--- src/rtl/alu_pkg.sv ---
// Shared codes and types for the execute-stage ALU/MDU.
// Op groups, per-group func codes, FSM states and the flag bundle.
package alu_pkg;

  localparam logic [1:0] OP_ARITH = 2'b00;
  localparam logic [1:0] OP_LOGIC = 2'b01;
  localparam logic [1:0] OP_MD    = 2'b10;
  localparam logic [1:0] OP_ILL   = 2'b11;

  localparam logic [2:0] F_ADC = 3'd0;
  localparam logic [2:0] F_ADD = 3'd1;
  localparam logic [2:0] F_INC = 3'd2;
  localparam logic [2:0] F_NOT = 3'd3;
  localparam logic [2:0] F_SBB = 3'd4;
  localparam logic [2:0] F_SUB = 3'd5;
  localparam logic [2:0] F_DEC = 3'd6;
  localparam logic [2:0] F_SLT = 3'd7;

  localparam logic [2:0] F_AND = 3'd0;
  localparam logic [2:0] F_OR  = 3'd1;
  localparam logic [2:0] F_RCL = 3'd2;
  localparam logic [2:0] F_RCR = 3'd3;
  localparam logic [2:0] F_XOR = 3'd4;
  localparam logic [2:0] F_SHL = 3'd5;
  localparam logic [2:0] F_SHR = 3'd6;
  localparam logic [2:0] F_SAR = 3'd7;

  localparam logic [2:0] F_MUL  = 3'd0;
  localparam logic [2:0] F_MULH = 3'd1;
  localparam logic [2:0] F_DIVU = 3'd2;
  localparam logic [2:0] F_REMU = 3'd3;

  typedef enum logic [1:0] {IDLE, RUN, DONE} state_t;

  typedef struct packed {
    logic z;
    logic cy;
    logic ov;
  } flags_t;

endpackage

--- src/rtl/alu_md_unit.sv ---
// Iterative unsigned multiply/divide, one bit per clock.
// Shift-add multiplier and restoring divider share one 2*WIDTH register.
module alu_md_unit
  import alu_pkg::*;
#(
  parameter int WIDTH = 16
) (
  input  logic             clk,
  input  logic             rst,
  input  logic             start,
  input  logic             is_div,
  input  logic [WIDTH-1:0] a,
  input  logic [WIDTH-1:0] b,
  output logic             done,
  output logic [WIDTH-1:0] hi,
  output logic [WIDTH-1:0] lo
);

  localparam int CW = $clog2(WIDTH);

  logic [2*WIDTH-1:0] acc;
  logic [2*WIDTH-1:0] nxt;
  logic [WIDTH-1:0]   dvs;
  logic [WIDTH:0]     msum;
  logic [WIDTH:0]     trial;
  logic [CW-1:0]      cnt;
  logic               div;
  logic               busy;

  assign msum  = {1'b0, acc[2*WIDTH-1:WIDTH]}
               + {1'b0, dvs & {WIDTH{acc[0]}}};
  assign trial = acc[2*WIDTH-1:WIDTH-1] - {1'b0, dvs};

  always_comb begin
    nxt = {msum, acc[WIDTH-1:1]};
    if (div) begin
      if (trial[WIDTH])
        nxt = {acc[2*WIDTH-2:0], 1'b0};
      else
        nxt = {trial[WIDTH-1:0], acc[WIDTH-2:0], 1'b1};
    end
  end

  // The final step is taken combinationally so the top can latch it
  // on the same edge that retires the operation.
  assign done = busy & (cnt == CW'(WIDTH - 1));
  assign hi   = nxt[2*WIDTH-1:WIDTH];
  assign lo   = nxt[WIDTH-1:0];

  always_ff @(posedge clk) begin
    if (rst) begin
      acc  <= '0;
      dvs  <= '0;
      cnt  <= '0;
      div  <= 1'b0;
      busy <= 1'b0;
    end else if (start) begin
      acc  <= {{WIDTH{1'b0}}, a};
      dvs  <= b;
      cnt  <= '0;
      div  <= is_div;
      busy <= 1'b1;
    end else if (busy) begin
      acc <= nxt;
      cnt <= cnt + CW'(1);
      if (done) busy <= 1'b0;
    end
  end

endmodule

--- src/rtl/alu_mdu_seq.sv ---
// Execute-stage ALU with internal flags and an iterative MDU.
// Single-cycle ops retire on the accept edge; MDU ops after WIDTH more.
module alu_mdu_seq
  import alu_pkg::*;
#(
  parameter int WIDTH = 16,
  parameter bit MD_EN = 1'b1
) (
  input  logic             clk,
  input  logic             rst,
  input  logic             in_valid,
  output logic             in_ready,
  input  logic [1:0]       op,
  input  logic [2:0]       func,
  input  logic [WIDTH-1:0] a,
  input  logic [WIDTH-1:0] b,
  output logic             out_valid,
  output logic [WIDTH-1:0] y,
  output logic             z,
  output logic             cy,
  output logic             ov,
  output logic             err
);

  localparam int M  = WIDTH - 1;
  localparam int SW = $clog2(WIDTH);
  localparam logic [WIDTH-1:0] ONE = WIDTH'(1);

  state_t           state;
  flags_t           fl;
  flags_t           r_fl;
  flags_t           md_fl;
  logic [WIDTH-1:0] opnd;
  logic [WIDTH-1:0] r_y;
  logic [WIDTH-1:0] md_y;
  logic [WIDTH-1:0] md_hi;
  logic [WIDTH-1:0] md_lo;
  logic [WIDTH:0]   add_s;
  logic [WIDTH:0]   sub_s;
  logic [WIDTH:0]   shl_t;
  logic [WIDTH:0]   shr_t;
  logic [WIDTH:0]   sar_t;
  logic [SW-1:0]    n;
  logic [1:0]       md_func;
  logic             md_dz;
  logic             md_done;
  logic             md_go;
  logic             md_err;
  logic             r_err;
  logic             cin;
  logic             add_ov;
  logic             sub_ov;
  logic             take;

  assign in_ready   = ~rst & (state == IDLE);
  assign take       = in_valid & in_ready;
  assign {z, cy, ov} = fl;

  // INC/DEC reuse the add/sub path with a constant one; ADC/SBB add cy.
  assign opnd   = (func[1:0] == 2'b10) ? ONE : b;
  assign cin    = (func[1:0] == 2'b00) & fl.cy;
  assign add_s  = {1'b0, a} + {1'b0, opnd} + {{WIDTH{1'b0}}, cin};
  assign sub_s  = {1'b0, a} - {1'b0, opnd} - {{WIDTH{1'b0}}, cin};
  assign add_ov = (a[M] == opnd[M]) & (add_s[M] != a[M]);
  assign sub_ov = (a[M] != opnd[M]) & (sub_s[M] != a[M]);

  // One guard bit catches the last bit shifted out.
  assign n     = b[SW-1:0];
  assign shl_t = {1'b0, a} << n;
  assign shr_t = {a, 1'b0} >> n;
  assign sar_t = $signed({a, 1'b0}) >>> n;

  always_comb begin
    r_y   = y;
    r_fl  = fl;
    r_err = 1'b0;
    md_go = 1'b0;
    unique case (op)
      OP_ARITH: begin
        unique case (func)
          F_ADC, F_ADD, F_INC: begin
            r_y     = add_s[M:0];
            r_fl.cy = add_s[WIDTH];
            r_fl.ov = add_ov;
          end
          F_NOT: begin
            r_y     = ~b;
            r_fl.cy = 1'b0;
            r_fl.ov = 1'b0;
          end
          default: begin
            r_y     = sub_s[M:0];
            r_fl.cy = sub_s[WIDTH];
            r_fl.ov = sub_ov;
          end
        endcase
        r_fl.z = (func == F_SLT) ? sub_s[WIDTH] : ~|r_y;
      end
      OP_LOGIC: begin
        unique case (func)
          F_AND: begin r_y = a & b; r_fl.cy = 1'b0; end
          F_OR:  begin r_y = a | b; r_fl.cy = 1'b0; end
          F_XOR: begin r_y = a ^ b; r_fl.cy = 1'b0; end
          F_RCL: begin
            r_y     = {a[M-1:0], fl.cy};
            r_fl.cy = a[M];
          end
          F_RCR: begin
            r_y     = {fl.cy, a[M:1]};
            r_fl.cy = a[0];
          end
          F_SHL: begin
            r_y = shl_t[M:0];
            if (n != '0) r_fl.cy = shl_t[WIDTH];
          end
          F_SHR: begin
            r_y = shr_t[WIDTH:1];
            if (n != '0) r_fl.cy = shr_t[0];
          end
          default: begin
            r_y = sar_t[WIDTH:1];
            if (n != '0) r_fl.cy = sar_t[0];
          end
        endcase
        if (func[2:1] != 2'b01) begin
          r_fl.z  = ~|r_y;
          r_fl.ov = 1'b0;
        end
      end
      OP_MD: begin
        if (MD_EN && !func[2]) md_go = 1'b1;
        else                   r_err = 1'b1;
      end
      default: r_err = 1'b1;
    endcase
  end

  always_comb begin
    md_y     = md_func[0] ? md_hi : md_lo;
    md_fl.z  = ~|md_y;
    md_fl.cy = 1'b0;
    md_fl.ov = 1'b0;
    if (md_func == 2'b00) begin
      md_fl.cy = |md_hi;
      md_fl.ov = |md_hi;
    end
    if (md_func[1] & md_dz) begin
      md_fl.cy = 1'b1;
      md_fl.ov = 1'b1;
    end
    md_err = md_func[1] & md_dz;
  end

  if (MD_EN) begin : g_md
    alu_md_unit #(.WIDTH(WIDTH)) u_md (
      .clk    (clk),
      .rst    (rst),
      .start  (take & md_go),
      .is_div (func[1]),
      .a      (a),
      .b      (b),
      .done   (md_done),
      .hi     (md_hi),
      .lo     (md_lo)
    );
  end else begin : g_nomd
    assign md_done = 1'b0;
    assign md_hi   = '0;
    assign md_lo   = '0;
  end

  always_ff @(posedge clk) begin
    if (rst) begin
      state     <= IDLE;
      y         <= '0;
      fl        <= '0;
      out_valid <= 1'b0;
      err       <= 1'b0;
      md_func   <= '0;
      md_dz     <= 1'b0;
    end else begin
      out_valid <= 1'b0;
      err       <= 1'b0;
      unique case (state)
        IDLE: begin
          if (take) begin
            if (md_go) begin
              state   <= RUN;
              md_func <= func[1:0];
              md_dz   <= ~|b;
            end else begin
              y         <= r_y;
              fl        <= r_fl;
              err       <= r_err;
              out_valid <= 1'b1;
            end
          end
        end
        RUN: begin
          if (md_done) begin
            y         <= md_y;
            fl        <= md_fl;
            err       <= md_err;
            out_valid <= 1'b1;
            state     <= IDLE;
          end
        end
        default: state <= IDLE;
      endcase
    end
  end

endmodule
--- config.mk ---
export PLATFORM = ihp-sg13g2
export DESIGN_NAME = alu_mdu_seq
export DESIGN_NICKNAME = d
export VERILOG_FILES = /design/src/rtl/alu_pkg.sv /design/src/rtl/alu_md_unit.sv /design/src/rtl/alu_mdu_seq.sv
export SDC_FILE = /design/constraint.sdc
export NUM_CORES = 1
export LEC_CHECK = 0
export ABC_AREA = 1
export BUFFER_PORTS_ARGS = -buffer_cell sg13g2_buf_2
export CAP_MARGIN = 20
export CORE_MARGIN = 25
export CORE_UTILIZATION = 35
export DETAILED_ROUTE_END_ITERATION = 8
export PLACE_DENSITY = 0.58
export SYNTH_ARGS = -nofsm -noshare
export SYNTH_HDL_FRONTEND = slang
export SYNTH_HIERARCHICAL = 1
export SYNTH_SLANG_ARGS = --single-unit
--- constraint.sdc ---
create_clock -name clk -period 5.7 [get_ports clk]
set_clock_uncertainty 0.05 [all_clocks]
set_input_delay 0.57 -clock clk [delete_from_list [all_inputs] [get_ports clk]]
set_output_delay 0.57 -clock clk [all_outputs]
set_load 0.03 [all_outputs]
[After elaboration in Yosys (flattened, before gate mapping)]
Cells that the tools add are included.
Word-level totals
  bits in registers: 80
  bits in writable memories: 0
  output and inout port bits: 22
  memories: 0
  bits in read-only memories: 0
  logic and storage cells: 140
  bits in latches: 0
Operators by class
  equal/unequal tests: 26
  divide/modulo/power cells: 0
  muxes and demuxes: 49
  bitwise operators: 14
  $mul: 0
  shift-type cells: 3
  magnitude comparators: 0
  reduce and logical (&&, ||, !) cells: 26
  add/sub/neg operators: 7
Operators with widths (number)
  $mux W16: 9
  $pmux W16 S7: 1
  $pmux W16 S2: 3
  $reduce_or A16 Y1: 5
  $mux W32: 2
  $add A16 B16 Y17: 2
  $and A16 B16 Y16: 2
  $mux W1: 18
  $add A17 B1 Y17: 1
  $shl A16 B4 Y17: 1
  $shr A17 B4 Y17: 1
  $sshr A17 B4 Y17: 1
  $sub A16 B16 Y17: 1
  $sub A17 B1 Y17: 1
  $sub A17 B16 Y17: 1
  $not A16 Y16: 1
  $or A16 B16 Y16: 1
  $xor A16 B16 Y16: 1
  $eq A3 B3 Y1 const B: 4
  $pmux W3 S2: 2
  $mux W2: 5
  $mux W3: 3
  $and A1 B1 Y1: 8
  $logic_not A2 Y1: 4
  other kinds (28): 47

[Logic depth before layout (Yosys ltp)]
Gate-level depths: netlist of the first run.
  depth in word-level cells: 13
  mapped depth: 34

[Cells and area by module]
Netlist of the first run, hierarchy kept.
By module, submodules not included
  alu_mdu_seq: area each 9738.5 um^2, times used 1, sequential area each 1224.7 um^2, cells an instance 1010
  alu_md_unit: area each 7352.9 um^2, times used 1, sequential area each 2645.4 um^2, cells an instance 600

[Worst setup path before layout of the first run]
OpenSTA, ideal clock, no wires.
  kind: register to register
  start point: reg g_md.u_md.acc[17]
  end point: reg fl (netlist bit cy)
  stages on the path, launching flop included: 31
  slack: 3018 ps
  library setup time: 124 ps
  required time: 5526 ps
  buffers on the path: 1
  arrival: 2508 ps
  cell sequence: dfrbpq_1 -> xnor2_1 -> nor2b_2 -> nor2b_2 -> nand2_2 -> nand3_1 -> nand2_1 -> nand3_1 -> nand2_2 -> nand3_1 -> nand2_2 -> nand3_1 -> nand2_2 -> nand3_1 -> nand2_2 -> nand3_1 -> nand2_2 -> nand3_1 -> nand2_2 -> nor2_2 -> buf_8 -> nand2_1 -> nor2_2 -> or2_1 -> nor4_1 -> nand4_1 -> nand3_1 -> a21o_1 -> inv_1 -> nor3_1 -> a21oi_1
On the way
  word-level cells in the longest chain between the ends: 8
  elaborated cells on any way between the ends: 9
  classes of those cells: add/sub: 2; mux: 6; reduce/logical: 1
Ends and longest elaborated chain
  from (decl): RTL line alu_md_unit.sv:21  | logic [2*WIDTH-1:0] acc;
  from (signal assigned): RTL line alu_md_unit.sv:58  | acc <= {{WIDTH{1'b0}}, a};
  from (signal assigned): RTL line alu_md_unit.sv:64  | acc <= nxt;
  $sub A17 B16 Y17: RTL line alu_md_unit.sv:32  | assign trial = acc[2*WIDTH-1:WIDTH-1] - {1'b0, dvs};
  $mux W32: RTL line alu_md_unit.sv:37  | if (trial[WIDTH])
  $mux W32 (*): RTL line alu_md_unit.sv:36  | if (div) begin
  net md_hi[6]: RTL line alu_mdu_seq.sv:36  | logic [WIDTH-1:0] md_hi;
  $reduce_or A16 Y1 (*): RTL line alu_mdu_seq.sv:144  | md_fl.cy = |md_hi;
  $mux W2 (*): RTL line alu_mdu_seq.sv:143  | if (md_func == 2'b00) begin
  $mux W2 (*): RTL line alu_mdu_seq.sv:147  | if (md_func[1] & md_dz) begin
  $mux W3 (*): RTL line alu_mdu_seq.sv:200  | if (md_done) begin
  $pmux W3 S2 (*): RTL line alu_mdu_seq.sv:184  | unique case (state)
  to (signal assigned): RTL line alu_mdu_seq.sv:193  | fl <= r_fl;
  to (signal assigned): RTL line alu_mdu_seq.sv:202  | fl <= md_fl;
  to (decl): RTL line alu_mdu_seq.sv:30  | flags_t fl;
Mark *: on every way through the listed nets, which the timed path passes. The rest lies on a longest branch. The select of a mux whose other input is x is not followed.
A chain may end at the register's enable or synchronous reset.

[Worst setup path after layout of the first run]
Same ends and word-level chain as after synthesis.

==> results of run 1 <==
[area by class of cell]
cell class | count | area [um2]
Fill cell | 3312 | 29400
Multi-Input combinational cell | 1247 | 11400
Sequential cell | 79 | 3870
Timing Repair Buffer | 165 | 1310
Inverter | 191 | 1070
Clock buffer | 17 | 749
Tie cell | 79 | 573
Clock inverter | 1 | 5.44
[through the flow]
step | hold WS [ps] | worst slack (ps) | utilization [%]
after floorplan | 235 | 3020 | -
after global placement | 250 | 2210 | 37.7
after detailed placement | 255 | 2140 | 37.7
after CTS | 263 | 2380 | 39.2
after global routing | 284 | 2080 | 39.2
final | 261 | 2340 | 39.2
[worst paths after layout]
kind                      from               end  cells after the start
max          g_md.u_md/acc[17]                cy                     31
min reg2reg   g_md.u_md/cnt[3]  g_md.u_md/cnt[3]                      2
min           g_md.u_md/cnt[3]  g_md.u_md/cnt[3]                      2
max reg2reg  g_md.u_md/acc[17]                cy                     31
[Yosys cell counts, types with 16 or more instances]
cell / instances / area, um2
dfrbpq_1: 79 / 3870
nor2b_1: 24 / 218
a221oi_1: 23 / 334
nand2_2: 47 / 512
nor3_1: 50 / 454
nor4_1: 16 / 174
o21ai_1: 185 / 1680
a21oi_1: 152 / 1380
buf_1: 77 / 559
a22oi_1: 56 / 608
nor2_1: 141 / 1020
inv_1: 185 / 1010
nand2b_1: 39 / 354
a21o_1: 18 / 229
nand3_1: 105 / 953
nand2_1: 284 / 2060
xnor2_1: 24 / 348
[sequential cells by signal, indices dropped and copies added (netlist names), 2 cells and up]
| register | count |
|---|---|
| g_md.u_md/cnt | 4 |
| y | 16 |
| md_func | 2 |
| g_md.u_md/acc | 32 |
| g_md.u_md/dvs | 16 |
[layer usage]
| layer | up-vias | part of all wire [%] |
|---|---|---|
| Metal4 | 7 | 9.2 |
| Metal3 | 624 | 42 |
| Metal2 | 5492 | 49 |
| Metal5 | - | 0.032 |
| Metal1 | 5710 | - |
[worst max-delay path: cells and delay by family, from the launching register on]
kind / cells / cell delay [ps]
simple gates: 25 / 2260
buf+inv: 3 / 370
flops: 1 / 240
compound gates: 2 / 190
xor+xnor: 1 / 150
[cells in the final DEF (no fill, tap or decap), types with 13 or more instances in the layout]
cell | Yosys | layout
nand2_2 | 47 | 47
nor2_1 | 141 | 141
nand3_1 | 105 | 105
a221oi_1 | 23 | 23
nor3_1 | 50 | 50
tiehi | 2 | 79
o21ai_1 | 185 | 185
nor2_2 | 13 | 13
nand2b_1 | 39 | 39
nor4_1 | 16 | 16
xnor2_1 | 24 | 24
buf_2 | 8 | 61
buf_1 | 77 | 104
nand3b_1 | 13 | 13
nand2_1 | 284 | 284
a22oi_1 | 56 | 56
a21o_1 | 18 | 18
a21oi_1 | 152 | 152
nor2b_1 | 24 | 24
buf_16 | 0 | 16
inv_1 | 185 | 186
dfrbpq_1 | 79 | 79
[cells by family after synthesis]
family	Yosys count
AO/OA/AOI/OAI	440
buffers and inverters	282
AND/OR/NAND/NOR	767
other	2
multiplexers	11
flip-flops	79
XOR/XNOR	29
[power breakdown]
group          internal (mW)  total, mW  switching [mW]
clock                  0.420      0.612           0.190
sequential             0.770      0.779         0.00938
combinational          0.122      0.385           0.263
total                   1.31       1.78           0.462
==> summary.md, run 1 <==
| Metric | Value |
|---|---|
| Share of layout cells above drive strength 1 | `just under 9%` |
| Post-synthesis simple-gate area fraction | `37.6%` |
| Xor/xnor share of the synthesized area | `2.46%` |
| Synth Cell Area | `roughly 17,000 um2` |
| Wire length on Metal2 | `approximately 26 mm` |
| Die height | `~270 um` |
| Postcts setup bufs | `0` |
| # diodes | `0` |
| GR peak layer | `Metal2` |
| CTS Buf Count | `17` |
| Worst Path Required | `around 6000 ps` |
| Placed cell areas | `18,200 um2` |
| GPL Wtd Cong | `~0.53` |
| Max cap viols | `0` |
| I/O Pins | `62` |
| Routed wl Metal4 | `~4.9 mm` |
| Post-DP HPWL | `44.5 mm` |
| Status | `finished, violations left` |
| Routed Metal3 length | `about 22 mm` |
| Final Critical Period | `approximately 3400 ps` |
| Largest net degree at the start of global routing | `17` |
| Fin. max-slew vios | `0` |
| PD cells | `93.8 nW/um2` |
| Drt first pass iters | `4` |
| Final Total Pwr | `1.78 mW` |
| Port bufs | `61` |
| Mean post-synth cell area | `10.6 um2` |
| Compound-Gate Fraction of Synth Area | `25.2%` |
| Setup_tns | `0 ps` |
| Metal2 Use GR | `a little under a quarter` |
| Nets | `1,820` |
| Chip Width | `~270 um` |
| Vias in the first global route | `11,100` |
| Largest stage delay, worst path | `~240 ps` |
| Crit Path Max Fanout | `8` |
| Metal4 Use GR | `less than 1%` |
| Clock sinks | `between 70 and 80` |
| Hold buffer count at CTS | `0` |
| Initial core utilization | `around 35%` |
| Register area share after synthesis | `roughly 23%` |
| Rel. slew slack | `76.2%` |
| Failing checks | `fanout limit` |
| Hold Crit Class | `reg -> reg` |
| Clk buf depth | `2` |
| Pins over their fanout limit | `1` |
| Global route overflow | `0` |
| Grt Metal3 use | `between 10 and 15%` |
| H-Tree Depth | `4` |
| Post_cts resized | `0` |
| #FFs+latches synth | `slightly below 80` |
| IR Drop Worst-Case VDD | `between 4 and 5 mV` |
| Die area | `about 73,000 um2` |
| Mux share of post-synthesis cell area | `1.17%` |
| First-pass GRT wire length | `78.6 mm` |
| Non-Filler Instances | `1,779` |
| Post-route antenna net violation count | `0` |
| Num tapcells | `0` |
| Worst-margin pin slew | `596 ps` |
| Routed wire length | `52.9 mm` |
| Slowest cell on the critical path | `dfrbpq_1` |
| CTS root buf | `buf_8` |
| Drt via density | `6.65` |
| Fin area | `about 19,000 um2` |
| TritonCTS clock tree | `done` |
| Worst skew pair latency | `~310 ps` |
| Highest Clock Rate | `298 MHz` |
| YS warnings | `4` |
| Core area | `between 40,000 and 50,000 um2` |
| Final setup viols | `0` |
| Crit path capture type | `flop` |
| # placed instances | `between 1,500 and 2,000` |
| Clock slew at reported path FFs | `~30 ps` |
| Number of antenna violations at the first check in global routing | `0` |
| Unique masters post-synth | `34` |
| Critical path start-end classification | `reg -> reg` |
| Largest family of logic cells by synthesized area | `simple AND/OR/NAND/NOR gates` |
| P_leak | `1880 nW` |
| Period utilization | `about three fifths` |
| Hold Fails Final Rpt | `0` |
| Arr. time, crit path | `~3500 ps` |
| DR vias | `~12,000` |
| Mapped Cells | `around 1,600` |
| Synth Flop Type | `dfrbpq_1` |
| Flop2flop setup slack | `between 2000 and 2500 ps` |
| Starting DRT DRC Count | `between 1,000 and 1,500` |
| Number of remaining DRC errors | `0` |
| Setup crit start kind | `flop` |
| WL/cell | `roughly 30 um` |
| Overall Global Routing Usage | `a little under a tenth` |
| Most used cell, CP | `nand2_2` |
| Row count | `58` |
| Area Overhead vs Synth | `10.8%` |
| RSZ-0062 raised after global routing | `no` |
No activity file was read; power rests on OpenSTA's default activity.
==> run 2, diff against run 1 <==
clock period = 3.48 ns   (was 5.7 ns; I/O delays follow)
==> run 2 against run 1 <==
The flow still finishes with violations (fanout limit). Sequential power is 64% higher. Sequential cell count unchanged. Die area unchanged. Sequential share of layout area decreased by 0.097 points. Combinational power increased by 64%. Final area is 0.48% higher. Fmax is 4.5% higher. Critical path type unchanged. Largest cell class unchanged.
==> summary.md, run 2 (synthesis gave the netlist of run 1 again) <==
| Metric | Value |
|---|---|
| Share of layout cells above drive strength 1 | `~9%` |
| Final setup viols | `0` |
| Die area | `73,400 um2` |
| Failing checks | `fanout limit` |
| Worst Path Buf+Inv | `2` |
| Leading cell type in the layout, fill and taps excluded | `nand2_1` |
| R2R depth | `30` |
| CTS Buf Count | `17` |
| Status | `finished, violations left` |
| Clock sinks | `just under 80` |
| Hold-critical path depth | `2` |
| Clock slew at reported path FFs | `~30 ps` |
| Number of antenna violations at the first check in global routing | `0` |
| Arr. time, crit path | `between 3000 and 4000 ps` |
| Worst flop-to-flop path startpoint | `g_md.u_md/acc[17]` |
| Sequential cell area | `about 3900 um2` |
| Hold buffer count at CTS | `0` |
| Drt first pass iters | `4` |
| I/O Pins | `62` |
| Hold Crit Class | `in -> reg` |
| Pins over their fanout limit | `1` |
| Largest net degree at the start of global routing | `17` |
| Largest stage delay, worst path | `between 200 and 250 ps` |
| Max cap viols | `0` |
| Worst Hold Endpoint | `state[0]` |
| Post-DP HPWL | `~43 mm` |
| Slowest cell on the critical path | `dfrbpq_1` |
| Biggest register | `g_md.u_md/acc` |
| RSZ-0062 raised after global routing | `no` |
| Largest register FFs | `32` |
| Crit Path Max Fanout | `6` |
| Row count | `58` |
| Largest regs | `g_md.u_md/acc x32, g_md.u_md/dvs x16, y x16` |
| Pre-CTS setup slack | `259 ps` |
| Most used cell, CP | `nand2_2` |
| Fin. max-slew vios | `0` |
| Initial core utilization | `~35%` |
| Fill cells | `between 3,000 and 4,000` |
| IR Drop Worst-Case VDD | `between 6 and 7 mV` |
| Chip Width | `between 200 and 300 um` |
| Vias in the first global route | `approximately 11,000` |
| TritonCTS clock tree | `done` |
| CTS root buf | `buf_8` |
| Area Overhead vs Synth | `11.3%` |
| Core area | `48,300 um2` |
| Crit path capture type | `flop` |
| Worst Path Required | `around 3600 ps` |
| Commonest cells after routing, fill and taps aside | `284 x nand2_1, 186 x inv_1, 185 x o21ai_1, 152 x a21oi_1, 141 x nor2_1` |
| Highest Clock Rate | `~310 MHz` |
| GPL Wtd Cong | `between 0.5 and 0.6` |
| # diodes | `0` |
| Drt via density | `6.48` |
| Starting DRT DRC Count | `867` |
| Worst-margin pin slew | `~530 ps` |
| P_leak | `between 1500 and 2000 nW` |
| Die height | `about 270 um` |
| Top delay family on crit path | `simple AND/OR/NAND/NOR gates` |
| Setup_tns | `0 ps` |
| Critical path start-end classification | `reg -> reg` |
| Routed wire length | `52.0 mm` |
| Flop2flop setup slack | `270 ps` |
| Clk buf depth | `2` |
| Period utilization | `about 92%` |
| Number of remaining DRC errors | `0` |
| Port bufs | `61` |
| Hold Startpoint | `rst` |
| Num tapcells | `0` |
| Final Critical Period | `~3200 ps` |
| Global route overflow | `0` |
| Post-route antenna net violation count | `0` |
| Setup crit start kind | `flop` |
| Worst skew pair latency | `roughly 300 ps` |
| Multi-input gate area | `~11,000 um2` |
| WL/cell | `roughly 29 um` |
| Hold Fails Final Rpt | `0` |
| Overall Global Routing Usage | `roughly 9.2%` |
| Reg2reg end | `cy` |
| PD cells | `153 nW/um2` |
| Rel. slew slack | `79.0%` |
| Min setup slack post-route | `between 200 and 300 ps` |
| First-pass GRT wire length | `about 77 mm` |
| Nets | `around 1,800` |
| DR vias | `between 10,000 and 15,000` |
| H-Tree Depth | `4` |
==> run 2: how the worst max path moves through the flow <==
stage                            from  endpoint  cells past startpoint
global placement    g_md.u_md/acc[17]         z                     30
global route         g_md.u_md/acc[0]        cy                     28
CTS                 g_md.u_md/acc[17]        cy                     29
floorplan           g_md.u_md/acc[17]        cy                     30
detailed placement  g_md.u_md/acc[17]        cy                     29
finish              g_md.u_md/acc[17]        cy                     30
==> run 2: metal layers <==
layer	wire, um	global-route usage (%)
Metal3	22200	14.3
Metal4	3800	0.801
Metal5	117	0.00471
Metal2	25900	22.7
==> run 2: final cells by class <==
type                    instances  area share, %
multi-input cells            1247           59.7
inverters                     191           5.61
tie cells                      79           3.01
clock inverters                 1         0.0286
clock buffers                  17           3.94
repair buffers                176           7.35
flip-flops and latches         79           20.3
==> run 2: through the flow <==
step	hold slack (ps)	area (um2)	instances	utilization [%]	total power, mW
2_1_floorplan	235	17700	1687	-	1.71
3_3_place_gp	251	18200	1768	37.8	1.90
3_5_place_dp	254	18200	1768	37.8	1.90
4_1_cts	121	19000	1786	39.3	2.91
5_1_grt	118	19000	1790	39.4	3.02
6_report	148	19000	1790	39.4	2.91
==> run 2: report_power, final <==
group	total [mW]	switching (mW)	internal [mW]
clock network	0.999	0.309	0.688
logic	0.631	0.429	0.202
registers	1.28	0.0151	1.26
total	2.91	0.753	2.15
==> run 2: timing repair <==
item | CTS | global route
setup buffers | 0 | 4
setup endpoints to repair | 0 | 2
resized for setup | 0 | 1
==> run 3, diff against run 2 <==
--- a/config.mk
+++ b/config.mk
@@ -8,3 +8,2 @@
 export ABC_AREA = 1
-export BUFFER_PORTS_ARGS = -buffer_cell sg13g2_buf_2
 export CAP_MARGIN = 20
@@ -13,3 +12,4 @@
 export DETAILED_ROUTE_END_ITERATION = 8
-export PLACE_DENSITY = 0.58
+export DONT_BUFFER_PORTS = 1
+export PLACE_DENSITY = 0.57
 export SYNTH_ARGS = -nofsm -noshare
==> constraint.sdc (replaced) <==
create_clock -name clk -period 3.48 [get_ports clk]
set_clock_uncertainty 0.05 [all_clocks]
set_input_delay 0.174 -clock clk [delete_from_list [all_inputs] [get_ports clk]]
set_output_delay 0.174 -clock clk [all_outputs]
set_load 0.03 [all_outputs]
==> run 3 against run 2 <==
The flow finishes with violations (hold timing, fanout limit). Core utilization down 0.94 points. Global-route usage up 0.18 points. Wire length up 1.9%. Register-to-register slack better by 60 ps. Non-clock buffer count down 71. Cell count down 4.0%. Critical path depth unchanged. Sequential power about the same. Final area down 2.4%. Sequential share of layout area up 0.49 points. Critical endpoint unchanged.
==> summary.md, run 3 (synthesis gave the netlist of run 1 again) <==
| Metric | Value |
|---|---|
| Status | `finished, violations left` |
| Failing checks | `hold timing, fanout limit` |
| Fin. max-slew vios | `0` |
| CTS Buf Count | `17` |
| Global route overflow | `0` |
| Post-route antenna net violation count | `0` |
| Final setup viols | `0` |
| Setup crit start kind | `flop` |
| RSZ-0062 raised after global routing | `no` |
| Area Overhead vs Synth | `8.70%` |
| TritonCTS clock tree | `done` |
| Worst Path Buf+Inv | `2` |
| Clock sinks | `79` |
| First-pass GRT wire length | `~78 mm` |
| Crit path capture type | `flop` |
| Largest register FFs | `32` |
| Period utilization | `between 90% and 100%` |
| Hold Crit Class | `in -> reg` |
| Rel. slew slack | `76.5%` |
| Critical path start-end classification | `reg -> reg` |
| Leading cell type in the layout, fill and taps excluded | `nand2_1` |
| Largest net degree at the start of global routing | `37` |
| PD cells | `153 nW/um2` |
| Pins over their fanout limit | `1` |
| Minimum hold slack | `-15.0 ps` |
| Core area | `48,300 um2` |
| Hold Fails Final Rpt | `1` |
| IR Drop Worst-Case VDD | `around 14 mV` |
| WL/cell | `just over 30 um` |
| Number of remaining DRC errors | `0` |
| I/O Pins | `62` |
| Top delay family on crit path | `simple AND/OR/NAND/NOR gates` |
| Max cap viols | `0` |
| H-Tree Depth | `4` |
| CTS root buf | `buf_8` |
| Share of layout cells above drive strength 1 | `between 5 and 6%` |
| Worst Path Required | `roughly 3600 ps` |
| Drt via density | `between 6 and 7` |
| Starting DRT DRC Count | `998` |
| Largest stage delay, worst path | `approximately 230 ps` |
| Clock slew at reported path FFs | `~30 ps` |
| Routed wire length | `53.0 mm` |
| Worst skew pair latency | `300 ps` |
| Final Critical Period | `~3100 ps` |
| Biggest register | `g_md.u_md/acc` |
| Most used cell, CP | `nand2_2` |
| Die area | `73,400 um2` |
| Worst-margin pin slew | `589 ps` |
| Die height | `271 um` |
| Commonest cells after routing, fill and taps aside | `284 x nand2_1, 186 x inv_1, 185 x o21ai_1, 152 x a21oi_1, 141 x nor2_1` |
| # placed instances | `around 1,700` |
| Highest Clock Rate | `roughly 320 MHz` |
| Clk buf depth | `2` |
| Vias in the first global route | `10,800` |
| Nets | `1,760` |
| DR vias | `around 11,000` |
| Port bufs | `0` |
| Post-DP HPWL | `between 40 and 50 mm` |
| Number of antenna violations at the first check in global routing | `0` |
| P_leak | `1900 nW` |
| GPL Wtd Cong | `roughly 0.57` |
| Largest regs | `g_md.u_md/acc x32, g_md.u_md/dvs x16, y x16` |
| Row count | `58` |
| Setup_tns | `0 ps` |
| Num tapcells | `0` |
| Chip Width | `between 200 and 300 um` |
| Initial core utilization | `between 30% and 40%` |
| Crit Path Max Fanout | `6` |
| Overall Global Routing Usage | `9.39%` |
| Non-Filler Instances | `1,719` |
| # diodes | `0` |
| Slowest cell on the critical path | `dfrbpq_1` |
| Drt first pass iters | `5` |
| Arr. time, crit path | `approximately 3300 ps` |
run 3: cell count changes in the layout (fill, tap and decap cells not counted):
cell	delta
buf_1	-29
buf_2	-61
buf_4	-1
dlygate4sd3_1	+20
run 3: through the flow:
stage / worst slack (ps) / utilization (%) / instance area (um2) / total power, mW
2_1_floorplan: 798 / - / 17700 / 1.71
3_3_place_gp: 382 / 36.2 / 17500 / 1.82
3_5_place_dp: 337 / 36.2 / 17500 / 1.82
4_1_cts: 327 / 38.4 / 18500 / 2.85
5_1_grt: 16.8 / 38.5 / 18600 / 2.96
6_report: 332 / 38.5 / 18600 / 2.85
run 3: layer usage:
layer,track usage (%),up-vias,routed length (um)
Metal5,0,-,35
Metal3,14.8,505,23200
Metal4,0.642,8,3980
Metal1,-,5585,-
Metal2,23.0,5249,25800
run 3: power by group:
group	internal, mW	switching [mW]	total, mW
Clock	0.688	0.317	1.01
Combinational	0.191	0.363	0.554
Sequential	1.26	0.0269	1.29
run 3: worst register-to-register path: cells and delay by family (launching register included):
kind,cells,stage delay [ps]
AO/OA/AOI/OAI,3,270
XOR/XNOR,1,140
buffers and inverters,2,190
flip-flops,1,230
AND/OR/NAND/NOR,24,2160
run 3: cell type report:
| class | instances | area (um2) |
|---|---|---|
| Clock buffer | 17 | 749 |
| Multi-Input combinational cell | 1247 | 11400 |
| Clock inverter | 1 | 5.44 |
| Fill cell | 3304 | 29700 |
| Tie cell | 79 | 573 |
| Sequential cell | 79 | 3870 |
| Timing Repair Buffer | 105 | 947 |
| Inverter | 191 | 1070 |
run 3: final timing paths:
path,start,to,slack [ps],depth (start not counted)
max,g_md.u_md/acc[17],cy,330,30
min,b[0],g_md.u_md/dvs[0],-10,2
max reg2reg,g_md.u_md/acc[17],cy,330,30
min reg2reg,g_md.u_md/cnt[3],g_md.u_md/cnt[3],260,2
run 3: what timing repair did:
| item | in CTS | in global routing |
|---|---|---|
| setup buffers | 0 | 0 |
| endpoints found under the setup margin | 0 | 2 |
| resized for setup | 0 | 2 |
| hold endpoints to repair | 32 | 0 |
| hold buffers | 20 | 0 |
